File: config.mk
export PLATFORM = ihp-sg13g2
export DESIGN_NAME = result_display_flat
export DESIGN_NICKNAME = d
export VERILOG_FILES = /design/src/rtl/calc_pkg.sv /design/src/rtl/result_display_if.sv /design/src/rtl/seg7_decoder.sv /design/src/rtl/result_display.sv /design/src/flat_wrapper.sv
export SDC_FILE = /design/constraint.sdc
export NUM_CORES = 1
export LEC_CHECK = 0
export BUFFER_PORTS_ARGS = -buffer_cell sg13g2_buf_2
export CORE_UTILIZATION = 25
export DETAILED_ROUTE_END_ITERATION = 12
export GPL_TIMING_DRIVEN = 0
export PLACE_DENSITY = 0.5
export SLEW_MARGIN = 0
export SYNTH_ARGS = -nofsm -noshare
export SYNTH_HDL_FRONTEND = slang
export SYNTH_HIERARCHICAL = 1
export SYNTH_SLANG_ARGS = --single-unit
File: constraint.sdc
create_clock -name clk -period 2.1 [get_ports clk]
set_clock_uncertainty 0.15 [all_clocks]
set_input_delay 0.42 -clock clk [delete_from_list [all_inputs] [get_ports clk]]
set_output_delay 0.42 -clock clk [all_outputs]
set_load 0.01 [all_outputs]
File: src/rtl/calc_pkg.sv
// Shared types, segment constants and the double-dabble step for the
// calculator result display.
package calc_pkg;

    typedef enum logic [1:0] {
        IDLE    = 2'd0,
        CONVERT = 2'd1,
        UPDATE  = 2'd2
    } state_t;

    localparam int CONV_ITER = 8;

    // Active-low segments, bit order {g,f,e,d,c,b,a}
    localparam logic [6:0] SEG_BLANK = 7'h7F;
    localparam logic [6:0] SEG_0     = 7'h40;
    localparam logic [6:0] SEG_1     = 7'h79;
    localparam logic [6:0] SEG_2     = 7'h24;
    localparam logic [6:0] SEG_3     = 7'h30;
    localparam logic [6:0] SEG_4     = 7'h19;
    localparam logic [6:0] SEG_5     = 7'h12;
    localparam logic [6:0] SEG_6     = 7'h02;
    localparam logic [6:0] SEG_7     = 7'h78;
    localparam logic [6:0] SEG_8     = 7'h00;
    localparam logic [6:0] SEG_9     = 7'h10;

    // One double-dabble iteration on {bcd[11:0], bin[7:0]}:
    // correct every BCD nibble that would overflow on doubling, then shift.
    function automatic logic [19:0] dd_step(input logic [19:0] sr);
        logic [19:0] t;
        t = sr;
        for (int i = 0; i < 3; i++) begin
            if (t[8+4*i +: 4] >= 4'd5)
                t[8+4*i +: 4] = t[8+4*i +: 4] + 4'd3;
        end
        return {t[18:0], 1'b0};
    endfunction

endpackage

File: src/rtl/result_display_if.sv
// Handshake between the arithmetic unit and the result display, plus the
// display outputs toward the board HEX digits and LEDs.
interface result_display_if;
    logic       valid;
    logic [7:0] value;
    logic       add_sub_overflow;
    logic [1:0] mult_div_overflow;
    logic       busy;
    logic       done;
    logic [6:0] hex0;
    logic [6:0] hex1;
    logic [6:0] hex2;
    logic       dp0;
    logic       dp1;
    logic       ovf_led;

    // Producer side (arithmetic unit / testbench)
    modport master (
        output valid, value, add_sub_overflow, mult_div_overflow,
        input  busy, done, hex0, hex1, hex2, dp0, dp1, ovf_led
    );

    // Display side
    modport slave (
        input  valid, value, add_sub_overflow, mult_div_overflow,
        output busy, done, hex0, hex1, hex2, dp0, dp1, ovf_led
    );
endinterface

File: src/rtl/seg7_decoder.sv
// Combinational BCD digit to active-low seven-segment decoder.
// Codes 10-15 never reach here from a valid conversion and show blank.
module seg7_decoder
    import calc_pkg::*;
(
    input  logic [3:0] i_digit,
    output logic [6:0] o_seg
);

    // Digit lookup, blank for non-decimal codes
    always_comb begin
        o_seg = SEG_BLANK;
        case (i_digit)
            4'd0: o_seg = SEG_0;
            4'd1: o_seg = SEG_1;
            4'd2: o_seg = SEG_2;
            4'd3: o_seg = SEG_3;
            4'd4: o_seg = SEG_4;
            4'd5: o_seg = SEG_5;
            4'd6: o_seg = SEG_6;
            4'd7: o_seg = SEG_7;
            4'd8: o_seg = SEG_8;
            4'd9: o_seg = SEG_9;
            default: o_seg = SEG_BLANK;
        endcase
    end

endmodule

File: src/rtl/result_display.sv
// Captures an 8-bit result plus overflow flags, converts it to three BCD
// digits over eight double-dabble cycles and registers the HEX/LED outputs.
// One result every 10 cycles; valid arriving while busy is dropped.
module result_display
    import calc_pkg::*;
#(
    parameter bit BLANK_LEADING = 1'b1
) (
    input  logic             clk,
    input  logic             reset_n,
    result_display_if.slave  bus
);

    state_t      r_state;
    state_t      w_next;
    logic [19:0] r_sr;
    logic [2:0]  r_cnt;
    logic        r_asf;
    logic [1:0]  r_mdf;
    logic [6:0]  r_hex0;
    logic [6:0]  r_hex1;
    logic [6:0]  r_hex2;
    logic        r_dp0;
    logic        r_dp1;
    logic        r_ovf;
    logic        r_done;

    logic        w_capture;
    logic        w_step;
    logic        w_load;
    logic [3:0]  w_ones;
    logic [3:0]  w_tens;
    logic [3:0]  w_hund;
    logic [6:0]  w_seg_o;
    logic [6:0]  w_seg_t;
    logic [6:0]  w_seg_h;
    logic        w_blank_h;
    logic        w_blank_t;

    // State register
    always_ff @(posedge clk) begin
        if (!reset_n) r_state <= IDLE;
        else          r_state <= w_next;
    end

    // Next-state and datapath strobes
    always_comb begin
        w_next    = r_state;
        w_capture = 1'b0;
        w_step    = 1'b0;
        w_load    = 1'b0;
        case (r_state)
            IDLE: begin
                if (bus.valid) begin
                    w_capture = 1'b1;
                    w_next    = CONVERT;
                end
            end
            CONVERT: begin
                w_step = 1'b1;
                if (r_cnt == 3'(CONV_ITER - 1)) w_next = UPDATE;
            end
            UPDATE: begin
                w_load = 1'b1;
                w_next = IDLE;
            end
            default: w_next = IDLE;
        endcase
    end

    // Capture inputs and run the shift-add-3 iterations
    always_ff @(posedge clk) begin
        if (!reset_n) begin
            r_sr  <= '0;
            r_cnt <= '0;
            r_asf <= 1'b0;
            r_mdf <= '0;
        end else if (w_capture) begin
            r_sr  <= {12'd0, bus.value};
            r_cnt <= '0;
            r_asf <= bus.add_sub_overflow;
            r_mdf <= bus.mult_div_overflow;
        end else if (w_step) begin
            r_sr  <= dd_step(r_sr);
            r_cnt <= r_cnt + 3'd1;
        end
    end

    assign w_ones = r_sr[11:8];
    assign w_tens = r_sr[15:12];
    assign w_hund = r_sr[19:16];

    seg7_decoder u_dec_o (.i_digit(w_ones), .o_seg(w_seg_o));
    seg7_decoder u_dec_t (.i_digit(w_tens), .o_seg(w_seg_t));
    seg7_decoder u_dec_h (.i_digit(w_hund), .o_seg(w_seg_h));

    // Leading-zero suppression; the ones digit always shows
    assign w_blank_h = BLANK_LEADING && (w_hund == 4'd0);
    assign w_blank_t = BLANK_LEADING && (w_hund == 4'd0) && (w_tens == 4'd0);

    // Output registers update once per conversion; done marks that cycle
    always_ff @(posedge clk) begin
        if (!reset_n) begin
            r_hex0 <= SEG_0;
            r_hex1 <= SEG_BLANK;
            r_hex2 <= SEG_BLANK;
            r_dp0  <= 1'b1;
            r_dp1  <= 1'b1;
            r_ovf  <= 1'b0;
            r_done <= 1'b0;
        end else begin
            r_done <= w_load;
            if (w_load) begin
                r_hex0 <= w_seg_o;
                r_hex1 <= w_blank_t ? SEG_BLANK : w_seg_t;
                r_hex2 <= w_blank_h ? SEG_BLANK : w_seg_h;
                r_dp0  <= ~r_mdf[0];
                r_dp1  <= ~r_mdf[1];
                r_ovf  <= r_asf;
            end
        end
    end

    assign bus.busy    = (r_state != IDLE);
    assign bus.done    = r_done;
    assign bus.hex0    = r_hex0;
    assign bus.hex1    = r_hex1;
    assign bus.hex2    = r_hex2;
    assign bus.dp0     = r_dp0;
    assign bus.dp1     = r_dp1;
    assign bus.ovf_led = r_ovf;

endmodule

File: src/flat_wrapper.sv
// flat-port wrapper written by rule: the top's interface ports become plain ports
module result_display_flat import calc_pkg::*;
#(
    parameter bit BLANK_LEADING = 1'b1
)
  (clk, reset_n, bus_valid, bus_value, bus_add_sub_overflow, bus_mult_div_overflow, bus_busy, bus_done, bus_hex0, bus_hex1, bus_hex2, bus_dp0, bus_dp1, bus_ovf_led);
  result_display_if bus_i ();
  input  logic clk;
  input  logic reset_n;
  input wire logic [$bits(bus_i.valid)-1:0] bus_valid;
  input wire logic [$bits(bus_i.value)-1:0] bus_value;
  input wire logic [$bits(bus_i.add_sub_overflow)-1:0] bus_add_sub_overflow;
  input wire logic [$bits(bus_i.mult_div_overflow)-1:0] bus_mult_div_overflow;
  output wire logic [$bits(bus_i.busy)-1:0] bus_busy;
  output wire logic [$bits(bus_i.done)-1:0] bus_done;
  output wire logic [$bits(bus_i.hex0)-1:0] bus_hex0;
  output wire logic [$bits(bus_i.hex1)-1:0] bus_hex1;
  output wire logic [$bits(bus_i.hex2)-1:0] bus_hex2;
  output wire logic [$bits(bus_i.dp0)-1:0] bus_dp0;
  output wire logic [$bits(bus_i.dp1)-1:0] bus_dp1;
  output wire logic [$bits(bus_i.ovf_led)-1:0] bus_ovf_led;
  assign bus_i.valid = bus_valid;
  assign bus_i.value = bus_value;
  assign bus_i.add_sub_overflow = bus_add_sub_overflow;
  assign bus_i.mult_div_overflow = bus_mult_div_overflow;
  assign bus_busy = bus_i.busy;
  assign bus_done = bus_i.done;
  assign bus_hex0 = bus_i.hex0;
  assign bus_hex1 = bus_i.hex1;
  assign bus_hex2 = bus_i.hex2;
  assign bus_dp0 = bus_i.dp0;
  assign bus_dp1 = bus_i.dp1;
  assign bus_ovf_led = bus_i.ovf_led;
  result_display #(.BLANK_LEADING(BLANK_LEADING)) u_core (.clk(clk), .reset_n(reset_n), .bus(bus_i));
endmodule
* Yosys cells after proc, flatten, opt, wreduce, memory -nomap -nowiden
Memory sizes are Yosys's and may differ from the RTL's. A register that Yosys moved wholly into a read port is not among the register bits.
Cells that the tools add are included.
** Cells by class
- Muxes and demuxes :: 18
- Reduce and logical (&&, ||, !) cells :: 9
- Add/subtract/negate cells :: 4
- Equal/unequal tests :: 5
- Bitwise logic cells :: 3
- $lt $le $gt $ge :: 3
** Operators with widths (number)
- $mux W4 :: 6
- $mux W8 :: 2
- $mux W7 :: 2
- $ge A4 B3 Y1 const B :: 3
- $add A4 B2 Y4 const B :: 2
- $logic_not A4 Y1 :: 2
- $mux W1 :: 4
- $mux W2 :: 2
- $pmux W2 S2 :: 1
- $reduce_bool A2 Y1 :: 2
- $add A3 B1 Y3 const B :: 1
- $add A3 B2 Y3 const B :: 1
- $eq A3 B3 Y1 const B :: 1
- $mux W3 :: 1
- $not A1 Y1 :: 3
- $eq A2 B1 Y1 const B :: 1
- $eq A2 B2 Y1 const B :: 1
- $logic_not A2 Y1 :: 1
- $ne A2 B1 Y1 const B :: 1
- $ne A2 B2 Y1 const B :: 1
- $reduce_and A2 Y1 :: 1
- $reduce_or A2 Y1 :: 1
- $logic_and A1 B1 Y1 :: 1
- $logic_not A1 Y1 :: 1
** Storage, ports and cells
- Input bits :: 14
- Flip-flop bits (word level) :: 46
- Word-level logic and storage cells :: 57
- Bits in read-only memories :: 336
- Memories kept :: 3
** Memories
- (name not given) :: words 16, width 7, rd ports 1, clocked after Yosys merged registers in 1, wr ports 0, RTL line seg7_decoder.sv:13 : case (i_digit)
- (name not given) :: words 16, width 7, rd ports 1, clocked after Yosys merged registers in 1, wr ports 0, RTL line seg7_decoder.sv:13
- (name not given) :: words 16, width 7, rd ports 1, clocked after Yosys merged registers in 1, wr ports 0, RTL line seg7_decoder.sv:13

* Longest topological paths before layout
Gate-level depths: netlist (run 1).
- Depth in word-level cells :: 4
- Depth in mapped cells :: 6
- Depth with buffers taken out :: 5

* Modules after synthesis
Netlist (run 1), hierarchy kept.
** Modules (own cells, without submodules)
- result_display :: seq. area each 2596.4 µm², cells each 262, times used 1, area each 4497.6 µm²
- seg7_decoder (u_core.u_dec_o ...) :: seq. area each 0.0 µm², cells each 25, times used 2, area each 215.9 µm²
- seg7_decoder (u_core.u_dec_h) :: seq. area each 0.0 µm², cells each 26, times used 1, area each 237.6 µm²

* Worst setup path after synthesis (run 1)
No wires, ideal clock.
- Path kind :: input port to flip-flop
- From :: in bus_valid
- To :: reg u_core.r_sr[13]
- Setup time :: 121 ps
- Data required time :: 1829 ps
- Setup slack :: 866 ps
- Arrival time :: 963 ps
- Cell stages on the path :: 5
- Cell sequence :: nor2b_1 > nor2b_2 > nand2b_1 > buf_2 > nor2_1
** On the way
- Longest elaborated chain between the ends :: 3
** Ends and longest elaborated chain
- start, declared :: RTL line flat_wrapper.sv:10 : input wire logic [$bits(bus_i.valid)-1:0] bus_valid;
- $mux W1 :: RTL line result_display.sv:54 : if (bus.valid) begin
- $mux W1 :: RTL line result_display.sv:52 : case (r_state)
- $reduce_or A2 Y1 (no source line)
- end signal, assigned :: RTL line result_display.sv:79 : r_sr <= {12'd0, bus.value};
- end signal, assigned :: RTL line result_display.sv:84 : r_sr <= dd_step(r_sr);
- end, declared :: RTL line result_display.sv:16 : logic [19:0] r_sr;
Every way passes these cells.
A chain may end at the register's enable or synchronous reset.

* Worst setup path after layout (run 1)
- From :: reg u_core.r_state[1]
- To :: reg u_core.r_cnt[1]
** On the way
- Longest elaborated chain between the ends :: 3
- Elaborated cells between the ends (all ways) :: 5
** Ends and longest elaborated chain
- start, declared :: RTL line result_display.sv:14 : state_t r_state;
- start signal, assigned :: RTL line result_display.sv:43 : else r_state <= w_next;
- $logic_not A2 Y1 :: RTL line result_display.sv:52
- $mux W1 :: RTL line result_display.sv:52
- $reduce_or A2 Y1 (no source line)
- end signal, assigned :: RTL line result_display.sv:85 : r_cnt <= r_cnt + 3'd1;
- end, declared :: RTL line result_display.sv:17 : logic [2:0] r_cnt;
Several ways; a longest one is shown, not always the timed one.

==> reports/results.ini, run 1 <==
[placement]
place_congestion=0.451
io_buffers=39
dp_hpwl_um=8060
place_inst=466

[status]
outcome=completed

[drt]
wl_metal3_um=4540
dr.first_iter.drc_count=146
vias_per_cell=5.50
drt_first_pass_iters=4
routed_wl_um=10300
vias=2628
wl_metal2_um=5640
highest_layer=Metal4
wire_per_inst_um=21.5
drc=0
antenna_left=0
dr_wl_metal4_um=121

[sta]
finalSetupTns_ns=0
rsz0062_at_grt=no
clock.fmax_ghz=0.636
tightest_slew_ns=0.369
final_hold_viol_count=0
period_share_pct=74.8
setup_viol=0
relSlewSlack_pct=85.3
drv_fanout=0
slew_viol_final=0
timing.final.crit_period_ns=1.57

[run]
drv.max_cap_violation_count=0

[clock_tree]
clk_latency_ns=0.18
cts_tree=built
postCtsSetupRepairBufs=0
htree_num_levels=3
clk_path_buf_depth=2
cts_resized=0
cts-hold-fix-buffers=0
cts.clk_slew.worst_paths_ns=0.04
numCtsBuffers=9
root_buffer=buf_8
cts_sinks=53

[floorplanning]
dieHeight_um=179
initial_core_util_pct=25.8
io_pins=40
dieWidth_um=179
dieArea_mm2=0.0320
core_area_mm2=0.0200
taps=0
fp-row-count=37

[finish]
fin_cells=478
layout_common_cells=dfrbpq_1, tiehi, nand2_1
syn2layout_area_growth_pct=23.8
post-route-util_pct=32.0
fill_cells=1363
fin_nets=491
antennaDiodeCount=0
drive_above_1_share_pct=14.2

[yosys]
seq_area_frac_synth_pct=50.3
synth_top_area_share_pct=50.3
synth-seq-cells=53
synth_cell_types=32
yosys_warnings=7
synth_top_area_cell=dfrbpq_1
synthTopCellsByArea=dfrbpq_1, o21ai_1, nand2_1
synth_area_mm2=0.00517
syn_avg_cell_area_um2=15.3
postSynthCellCount=338

[power]
total_power_uw=2100
power_density_mw_per_mm2=329
p_leak_uw=0.869
ir_drop_uv=5660

[worst_setup_path]
crit_arrival_ns=1.48
worst-setup-path-type=flop to flop
crit_path_end_kind=flop
cp-start-kind=flop
critPathMaxStageDelay_ns=0.20
critPathRequiredTime_ns=2.00
critPathMaxFanout=8
path_common_cell=buf_1
worstPathCellList=buf_4 -> buf_1 -> nor2b_1 -> nor2b_2 -> nand2b_1 -> buf_2 -> buf_1 -> nor2_1
slowest_stage=nor2b_2

[global_route]
first_global_vias=2658
grt_start_max_net_pins=9
grt-ovfl-total=0
grt_antenna_before_repair=0
track_usage_pct=4.53
grt_pass1_wl_um=16300

[worst_hold_path]
hp-class=flop to flop

-- synth_stat cells, drive strengths merged --
library cell / instances
o21ai: 40
nand3b: 3
and3: 1
nand3: 13
nand2b: 10
xor2: 2
buf: 17
inv: 16
nor3: 19
nor2: 39
or2: 6
nor4: 3
a21o: 1
mux2: 2
and2: 7
dfrbpq: 53
xnor2: 3
nand2: 48
tiehi: 1
a22oi: 13
a21oi: 28
nor2b: 7
a221oi: 6
-- logic make-up (layout without fill, tap and decap cells) --
family,count (synthesis),after routing,share of synthesized area (%)
buffers and inverters,33,121,5.06
muxes,2,2,0.702
and+or+nand+nor,156,156,25.8
xor gates and xnor gates,5,5,1.40
DFF,53,53,50.3
AOI/OAI and AO/OA,88,88,16.6
other,1,53,0.140
-- critical path, delay by kind of cell, from the launching register on --
kind          cells  cell delay [ns]
flops             1             0.17
buf+inv           4             0.54
simple gates      4             0.58
-- through the flow --
stage / hold WS [ns] / worst slack [ns] / cell area, um2
after detailed placement: 0.140 / 0.417 / 6170
after global placement: 0.136 / 0.586 / 5900
final: 0.144 / 0.529 / 6400
after CTS: 0.150 / 0.508 / 6400
after global routing: 0.167 / 0.383 / 6400
after floorplan: 0.121 / 0.866 / 5540
-- state kept, by name, indices dropped and copies added, names as in the netlist --
name,cells
u_core/bus.done,1
u_core/bus.hex0,7
u_core/r_asf,1
u_core/bus.ovf_led,1
u_core/bus.dp0,1
u_core/r_state,2
u_core/bus.hex1,7
u_core/bus.hex2,7
u_core/r_sr,20
u_core/r_mdf,2
u_core/r_cnt,3
u_core/bus.dp1,1
-- power by group --
group,internal [uW],switching [uW],total [uW]
logic,61.8,99.0,161
clock network,320,268,589
registers,1350,7.91,1350
total,1730,375,2100
-- metal layers --
layer   track usage, %  vias to the layer above
Metal5               0                        -
Metal4               0                        0
Metal3            7.19                       39
Metal2            11.3                     1170
Metal1               -                     1419
-- final cells by class --
| cell class | instances | area, um2 | share of cell area [%] |
|---|---|---|---|
| flip-flops and latches | 53 | 2600 | 40.6 |
| clock inverters | 3 | 16.3 | 0.255 |
| plain buffers | 17 | 174 | 2.72 |
| repair buffers | 76 | 622 | 9.73 |
| tie cells | 53 | 385 | 6.01 |
| clock buffers | 9 | 212 | 3.32 |
| multi-input cells | 251 | 2300 | 36.0 |
| inverters | 16 | 87.1 | 1.36 |
-- final timing paths --
| check | startpoint | to | slack (ns) | depth (start not counted) |
|---|---|---|---|---|
| min reg2reg | u_core/bus.ovf_led | u_core/bus.ovf_led | 0.14 | 2 |
| min | u_core/bus.ovf_led | u_core/bus.ovf_led | 0.14 | 2 |
| max | u_core/r_state[1] | u_core/r_cnt[1] | 0.53 | 8 |
| max reg2reg | u_core/r_state[1] | u_core/r_cnt[1] | 0.53 | 8 |
(Power assumes the default switching activity.)
==> inputs of run 2 (changes only) <==
- ABC_AREA: default -> 1
- PLACE_DENSITY: 0.5 -> 0.49
- clock period: 2.1 -> 1.5 ns (I/O delays scaled with it)
==> reports/results.ini, run 2 <==
[power]
power_density_mw_per_mm2=482  ; +47%
p_sw_share_pct=19.8  ; +1.9 points
switching_power_uw=613  ; +63%
ir_drop_uv=6470  ; +14%
p_leak_uw=0.913  ; +5.1%
internal-power_uw=2490  ; +44%
total_power_uw=3100  ; +47%
pwr-share-seq_pct=62.2  ; -2.1 points
combPwrFrac_pct=11.5  ; +3.9 points
clkPwrFrac_pct=26.2  ; -1.8 points

[global_route]
globalRoutemetal3Util_pct=6.86  ; -0.33 points
grt-ovfl-total=0  ; unchanged
track_usage_pct=4.33  ; -0.20 points
grt_start_max_net_pins=9  ; unchanged
busiest_layer=Metal2
grt_pass1_wl_um=16300  ; -0.22%
first_global_vias=2635  ; -0.87%
grt_use_metal2_pct=10.9  ; -0.45 points
gr-usage-metal4_pct=0  ; unchanged
grt_antenna_before_repair=0  ; unchanged

[sta]
slew_viol_final=0  ; unchanged
holdWs_ns=0.126  ; -0.0183 ns
tightest_slew_ns=0.213  ; -0.156 ns
finalSetupTns_ns=0  ; unchanged
layout_setup_ws_ns=0.147  ; -0.381 ns
relSlewSlack_pct=91.5  ; +6.2 points
timing.final.crit_period_ns=1.35  ; -0.219 ns
clock.fmax_ghz=0.739  ; +16%
drv_fanout=0  ; unchanged
rsz0062_at_grt=no
setup_viol=0  ; unchanged
final_hold_viol_count=0  ; unchanged
period_share_pct=90.2  ; +15 points

[finish]
antennaDiodeCount=0  ; unchanged
syn2layout_area_growth_pct=21.2
largest_reg_flops=20  ; unchanged
final_common_cell=nand2_1
layout_common_cells=nand2_1, dfrbpq_1, tiehi
top_register=u_core/r_sr
fin_nets=504  ; +2.6%
post-route-util_pct=30.9  ; -1.1 points
drive_above_1_share_pct=20.2  ; +5.9 points

[floorplanning]
dieHeight_um=181  ; +1.1%
io_pins=40  ; unchanged
initial_core_util_pct=25.5  ; -0.35 points
dieArea_mm2=0.0326  ; +2.1%
taps=0  ; unchanged
dieWidth_um=181  ; +1.1%
fp-row-count=38  ; +2.7%
core_area_mm2=0.0208  ; +4.1%

[worst_setup_path]
worstPathCellList=inv_2 -> nor2_2 -> inv_8 -> buf_1 -> buf_8 -> buf_1 -> a21oi_1 -> o21ai_1
critPathMaxStageDelay_ns=0.19  ; about the same
cp-start-kind=flop
path_common_cell=buf_1
slowest_stage=dfrbpq_1
critPathMaxFanout=8  ; unchanged
crit_path_end_kind=flop
critPathRequiredTime_ns=1.41  ; -0.59 ns
crit_arrival_ns=1.26  ; -0.22 ns
worst-setup-path-type=flop to flop

[yosys]
synth_comb_area_leader=simple AND/OR/NAND/NOR gates
synth_area_mm2=0.00531  ; +2.7%
synth_commonest_cells=nand2_1, dfrbpq_1, a21oi_1
seq_area_frac_synth_pct=48.9  ; -1.3 points
synthTopCellsByArea=dfrbpq_1, nand2_1, a21oi_1
synth_cell_types=25  ; -22%
synth_top_area_cell=dfrbpq_1
synth-seq-cells=53  ; unchanged
synthSimpleGateAreaFrac_pct=24.2  ; -1.6 points
postSynthCellCount=365  ; +8.0%
synth-compound-area-share_pct=17.2  ; +0.56 points
yosys-mux-area-fraction_pct=0  ; -0.70 points
syn_avg_cell_area_um2=14.5  ; -4.9%
synth_top_area_share_pct=48.9  ; -1.3 points
synth_most_common_cell=nand2_1
ys.flop_type=dfrbpq_1
yosys_warnings=7  ; unchanged
synth-xor-area-share_pct=1.09  ; -0.31 points

[clock_tree]
clk_path_buf_depth=2  ; unchanged
postCtsSetupRepairBufs=0  ; unchanged
cts_tree=built
htree_num_levels=3  ; unchanged
cts-hold-fix-buffers=0  ; unchanged
cts_sinks=53  ; unchanged
cts.clk_slew.worst_paths_ns=0.03  ; about the same
clk_latency_ns=0.18  ; about the same
root_buffer=buf_8
numCtsBuffers=9  ; unchanged
cts_resized=0  ; unchanged

[drt]
routed_wl_um=9930  ; -3.6%
drt_first_pass_iters=4  ; unchanged
drc=0  ; unchanged
vias=2575  ; -2.0%
wire_per_inst_um=20.2  ; -6.1%
vias_per_cell=5.24  ; -4.6%
dr.first_iter.drc_count=77  ; -47%
antenna_left=0  ; unchanged

[placement]
place_congestion=0.470  ; +4.1%
io_buffers=39  ; unchanged
dp_hpwl_um=7870  ; -2.3%
post-place-ws_ns=0.100  ; -0.317 ns

[worst_hold_path]
hp-class=flop to flop

[run]
drv.max_cap_violation_count=0  ; unchanged

[status]
outcome=completed

## run 2: logic make-up (layout without fill, tap and decap cells)
kind of cell    after synthesis  after routing
simple gates                158            158
flops                        53             53
compound gates               95             95
other cells                   1             53
xor+xnor                      4              4
buf+inv                      54            128
## run 2: final cells by class
type | count | area [um2]
clock buffers | 9 | 212
fillers | 1464 | 14400
tie cells | 53 | 385
inverters | 42 | 270
repair buffers | 62 | 521
clock inverters | 3 | 16.3
flip-flops and latches | 53 | 2600
plain buffers | 12 | 176
multi-input cells | 257 | 2260
## run 2: worst max-delay path, delay by kind of cell (launching register included)
kind / cells / cell delay [ns]
AOI/OAI and AO/OA: 2 / 0.16
and+or+nand+nor: 1 / 0.18
DFF: 1 / 0.19
buffers and inverters: 5 / 0.55
## run 2: worst paths after layout
| path | slack [ns] | from | cells after the start | endpoint |
|---|---|---|---|---|
| worst max-delay path | 0.15 | u_core/r_state[1] | 8 | u_core/bus.dp1 |
| worst min-delay path | 0.13 | u_core/r_mdf[1] | 1 | u_core/bus.dp1 |
| worst max register to register | 0.15 | u_core/r_state[1] | 8 | u_core/bus.dp1 |
| worst min register to register | 0.13 | u_core/r_mdf[1] | 1 | u_core/bus.dp1 |
## run 2: power groups by stage
stage          logic, uW  clock network (uW)  registers, uW
2_1_floorplan        252                   0           1960
3_3_place_gp         320                   0           1960
3_5_place_dp         355                   0           1950
4_1_cts              356                 848           1930
5_1_grt              408                 902           1930
6_report             358                 813           1930
## run 2: metrics by stage
step / area, um2 / std cells
after floorplan: 5680 / 417
after global placement: 6040 / 456
after detailed placement: 6200 / 479
after CTS: 6430 / 491
after global routing: 6430 / 491
final: 6430 / 491
## run 2: per-layer routing
metal   up-vias  routed length (um)
Metal1     1427                   -
Metal2     1124                5420
Metal3       24                4400
Metal4        0                 113
Metal5        -                   0
==> inputs of run 3 (changes only) <==
- CELL_PAD_IN_SITES_DETAIL_PLACEMENT: default -> 1
- CELL_PAD_IN_SITES_GLOBAL_PLACEMENT: default -> 1
- PLACE_DENSITY: 0.49 -> 0.58
- SETUP_SLACK_MARGIN: default -> 0.1
==> reports/results.ini, run 3 (synthesis gave the netlist of run 2 again) <==
[finish]
final_area_mm2=0.00645  ; +0.34%
largest_reg_flops=20  ; unchanged
fin_nets=507  ; +0.60%
fin_cells=494  ; +0.61%
final_common_cell=nand2_1
drive_above_1_share_pct=20.0  ; -0.12 points
antennaDiodeCount=0  ; unchanged
syn2layout_area_growth_pct=21.6
post-route-util_pct=31.0  ; +0.10 points
layout_common_cells=nand2_1, dfrbpq_1, tiehi
top_register=u_core/r_sr

[floorplanning]
dieHeight_um=181  ; unchanged
fp-row-count=38  ; unchanged
dieArea_mm2=0.0326  ; unchanged
dieWidth_um=181  ; unchanged
taps=0  ; unchanged
io_pins=40  ; unchanged
initial_core_util_pct=25.5  ; unchanged
core_area_mm2=0.0208  ; unchanged

[sta]
slew_viol_final=0  ; unchanged
timing.final.crit_period_ns=1.31  ; -0.0400 ns
tightest_slew_ns=0.219  ; +0.00578 ns
finalSetupTns_ns=0  ; unchanged
drv_fanout=0  ; unchanged
relSlewSlack_pct=91.3  ; -0.23 points
rsz0062_at_grt=no
final_hold_viol_count=0  ; unchanged
setup_viol=0  ; unchanged
clock.fmax_ghz=0.762  ; +3.1%
period_share_pct=87.5  ; -2.7 points

[drt]
dr.first_iter.drc_count=58  ; -25%
routed_wl_um=10600  ; +6.9%
vias_per_cell=5.27  ; +0.47%
drc=0  ; unchanged
vias=2603  ; +1.1%
wire_per_inst_um=21.5  ; +6.3%
antenna_left=0  ; unchanged
drt_first_pass_iters=4  ; unchanged

[global_route]
grt_pass1_wl_um=17000  ; +4.0%
grt_antenna_before_repair=0  ; unchanged
track_usage_pct=4.49  ; +0.17 points
grt-ovfl-total=0  ; unchanged
grt_start_max_net_pins=9  ; unchanged
first_global_vias=2748  ; +4.3%

[worst_setup_path]
critPathRequiredTime_ns=1.41  ; about the same
crit_path_end_kind=flop
worst-setup-path-type=flop to flop
crit_arrival_ns=1.22  ; -0.04 ns
cp-start-kind=flop
critPathMaxFanout=8  ; unchanged

[run]
drv.max_cap_violation_count=0  ; unchanged

[clock_tree]
clk_latency_ns=0.18  ; about the same
cts_sinks=53  ; unchanged
numCtsBuffers=9  ; unchanged
htree_num_levels=3  ; unchanged
cts.clk_slew.worst_paths_ns=0.03  ; about the same
cts_tree=built
cts-hold-fix-buffers=0  ; unchanged
clk_path_buf_depth=2  ; unchanged
root_buffer=buf_8

[power]
p_leak_uw=0.874  ; -4.3%
power_density_mw_per_mm2=481  ; -0.13%
ir_drop_uv=3300  ; -49%

[placement]
place_inst=479  ; unchanged
dpl_cell_area_mm2=0.00620  ; unchanged
io_buffers=39  ; unchanged
dp_hpwl_um=8440  ; +7.2%
place_congestion=0.477  ; +1.6%

[status]
outcome=completed

[worst_hold_path]
hp-class=flop to flop

-- run 3: cell count changes in the layout (fill, tap and decap cells not counted) --
cell | before | now
buf_1 | 26 | 29
-- run 3: power by group --
group	internal, uW	switching (uW)
Combinational	133	233
Sequential	1910	23.2
Clock	448	361
-- run 3: final timing paths --
check / start / end / slack (ns) / cells past startpoint
worst min-delay path: u_core/r_mdf[1] / u_core/bus.dp1 / 0.13 / 1
worst max register to register: u_core/r_state[1] / u_core/bus.dp1 / 0.19 / 8
worst min register to register: u_core/r_mdf[1] / u_core/bus.dp1 / 0.13 / 1
worst max-delay path: u_core/r_state[1] / u_core/bus.dp1 / 0.19 / 8
-- run 3: final cells by class --
class	instances	area (um2)
Buffer	12	176
Multi-Input combinational cell	257	2260
Sequential cell	53	2600
Clock buffer	9	212
Fill cell	1596	14400
Inverter	42	270
Tie cell	53	385
Clock inverter	3	16.3
Timing Repair Buffer	65	543
-- run 3: through the flow --
stage,total power (uW),hold WS [ns],worst slack [ns]
2_1_floorplan,2210,0.108,0.466
3_3_place_gp,2290,0.121,0.277
3_5_place_dp,2310,0.125,0.0607
4_1_cts,3140,0.134,0.123
5_1_grt,3250,0.133,0.102
6_report,3110,0.130,0.187
-- run 3: what timing repair did --
item,4_1_cts,5_1_grt
gates resized for setup,0,0
setup endpoints to repair,0,8
setup buffers,0,3
-- run 3: layer usage --
metal	GRT usage [%]	wire length (um)
Metal5	0	0
Metal3	7.24	4860
Metal4	0	157
Metal2	11.2	5600
-- run 3: worst max-delay path, cell delays in order, from the launching register on --
cell and delay (ns):
dfrbpq_1 0.19, inv_2 0.04, nor2_2 0.13, inv_8 0.04, buf_1 0.17, buf_8 0.12, buf_1 0.17, a21oi_1 0.11
o21ai_1 0.06
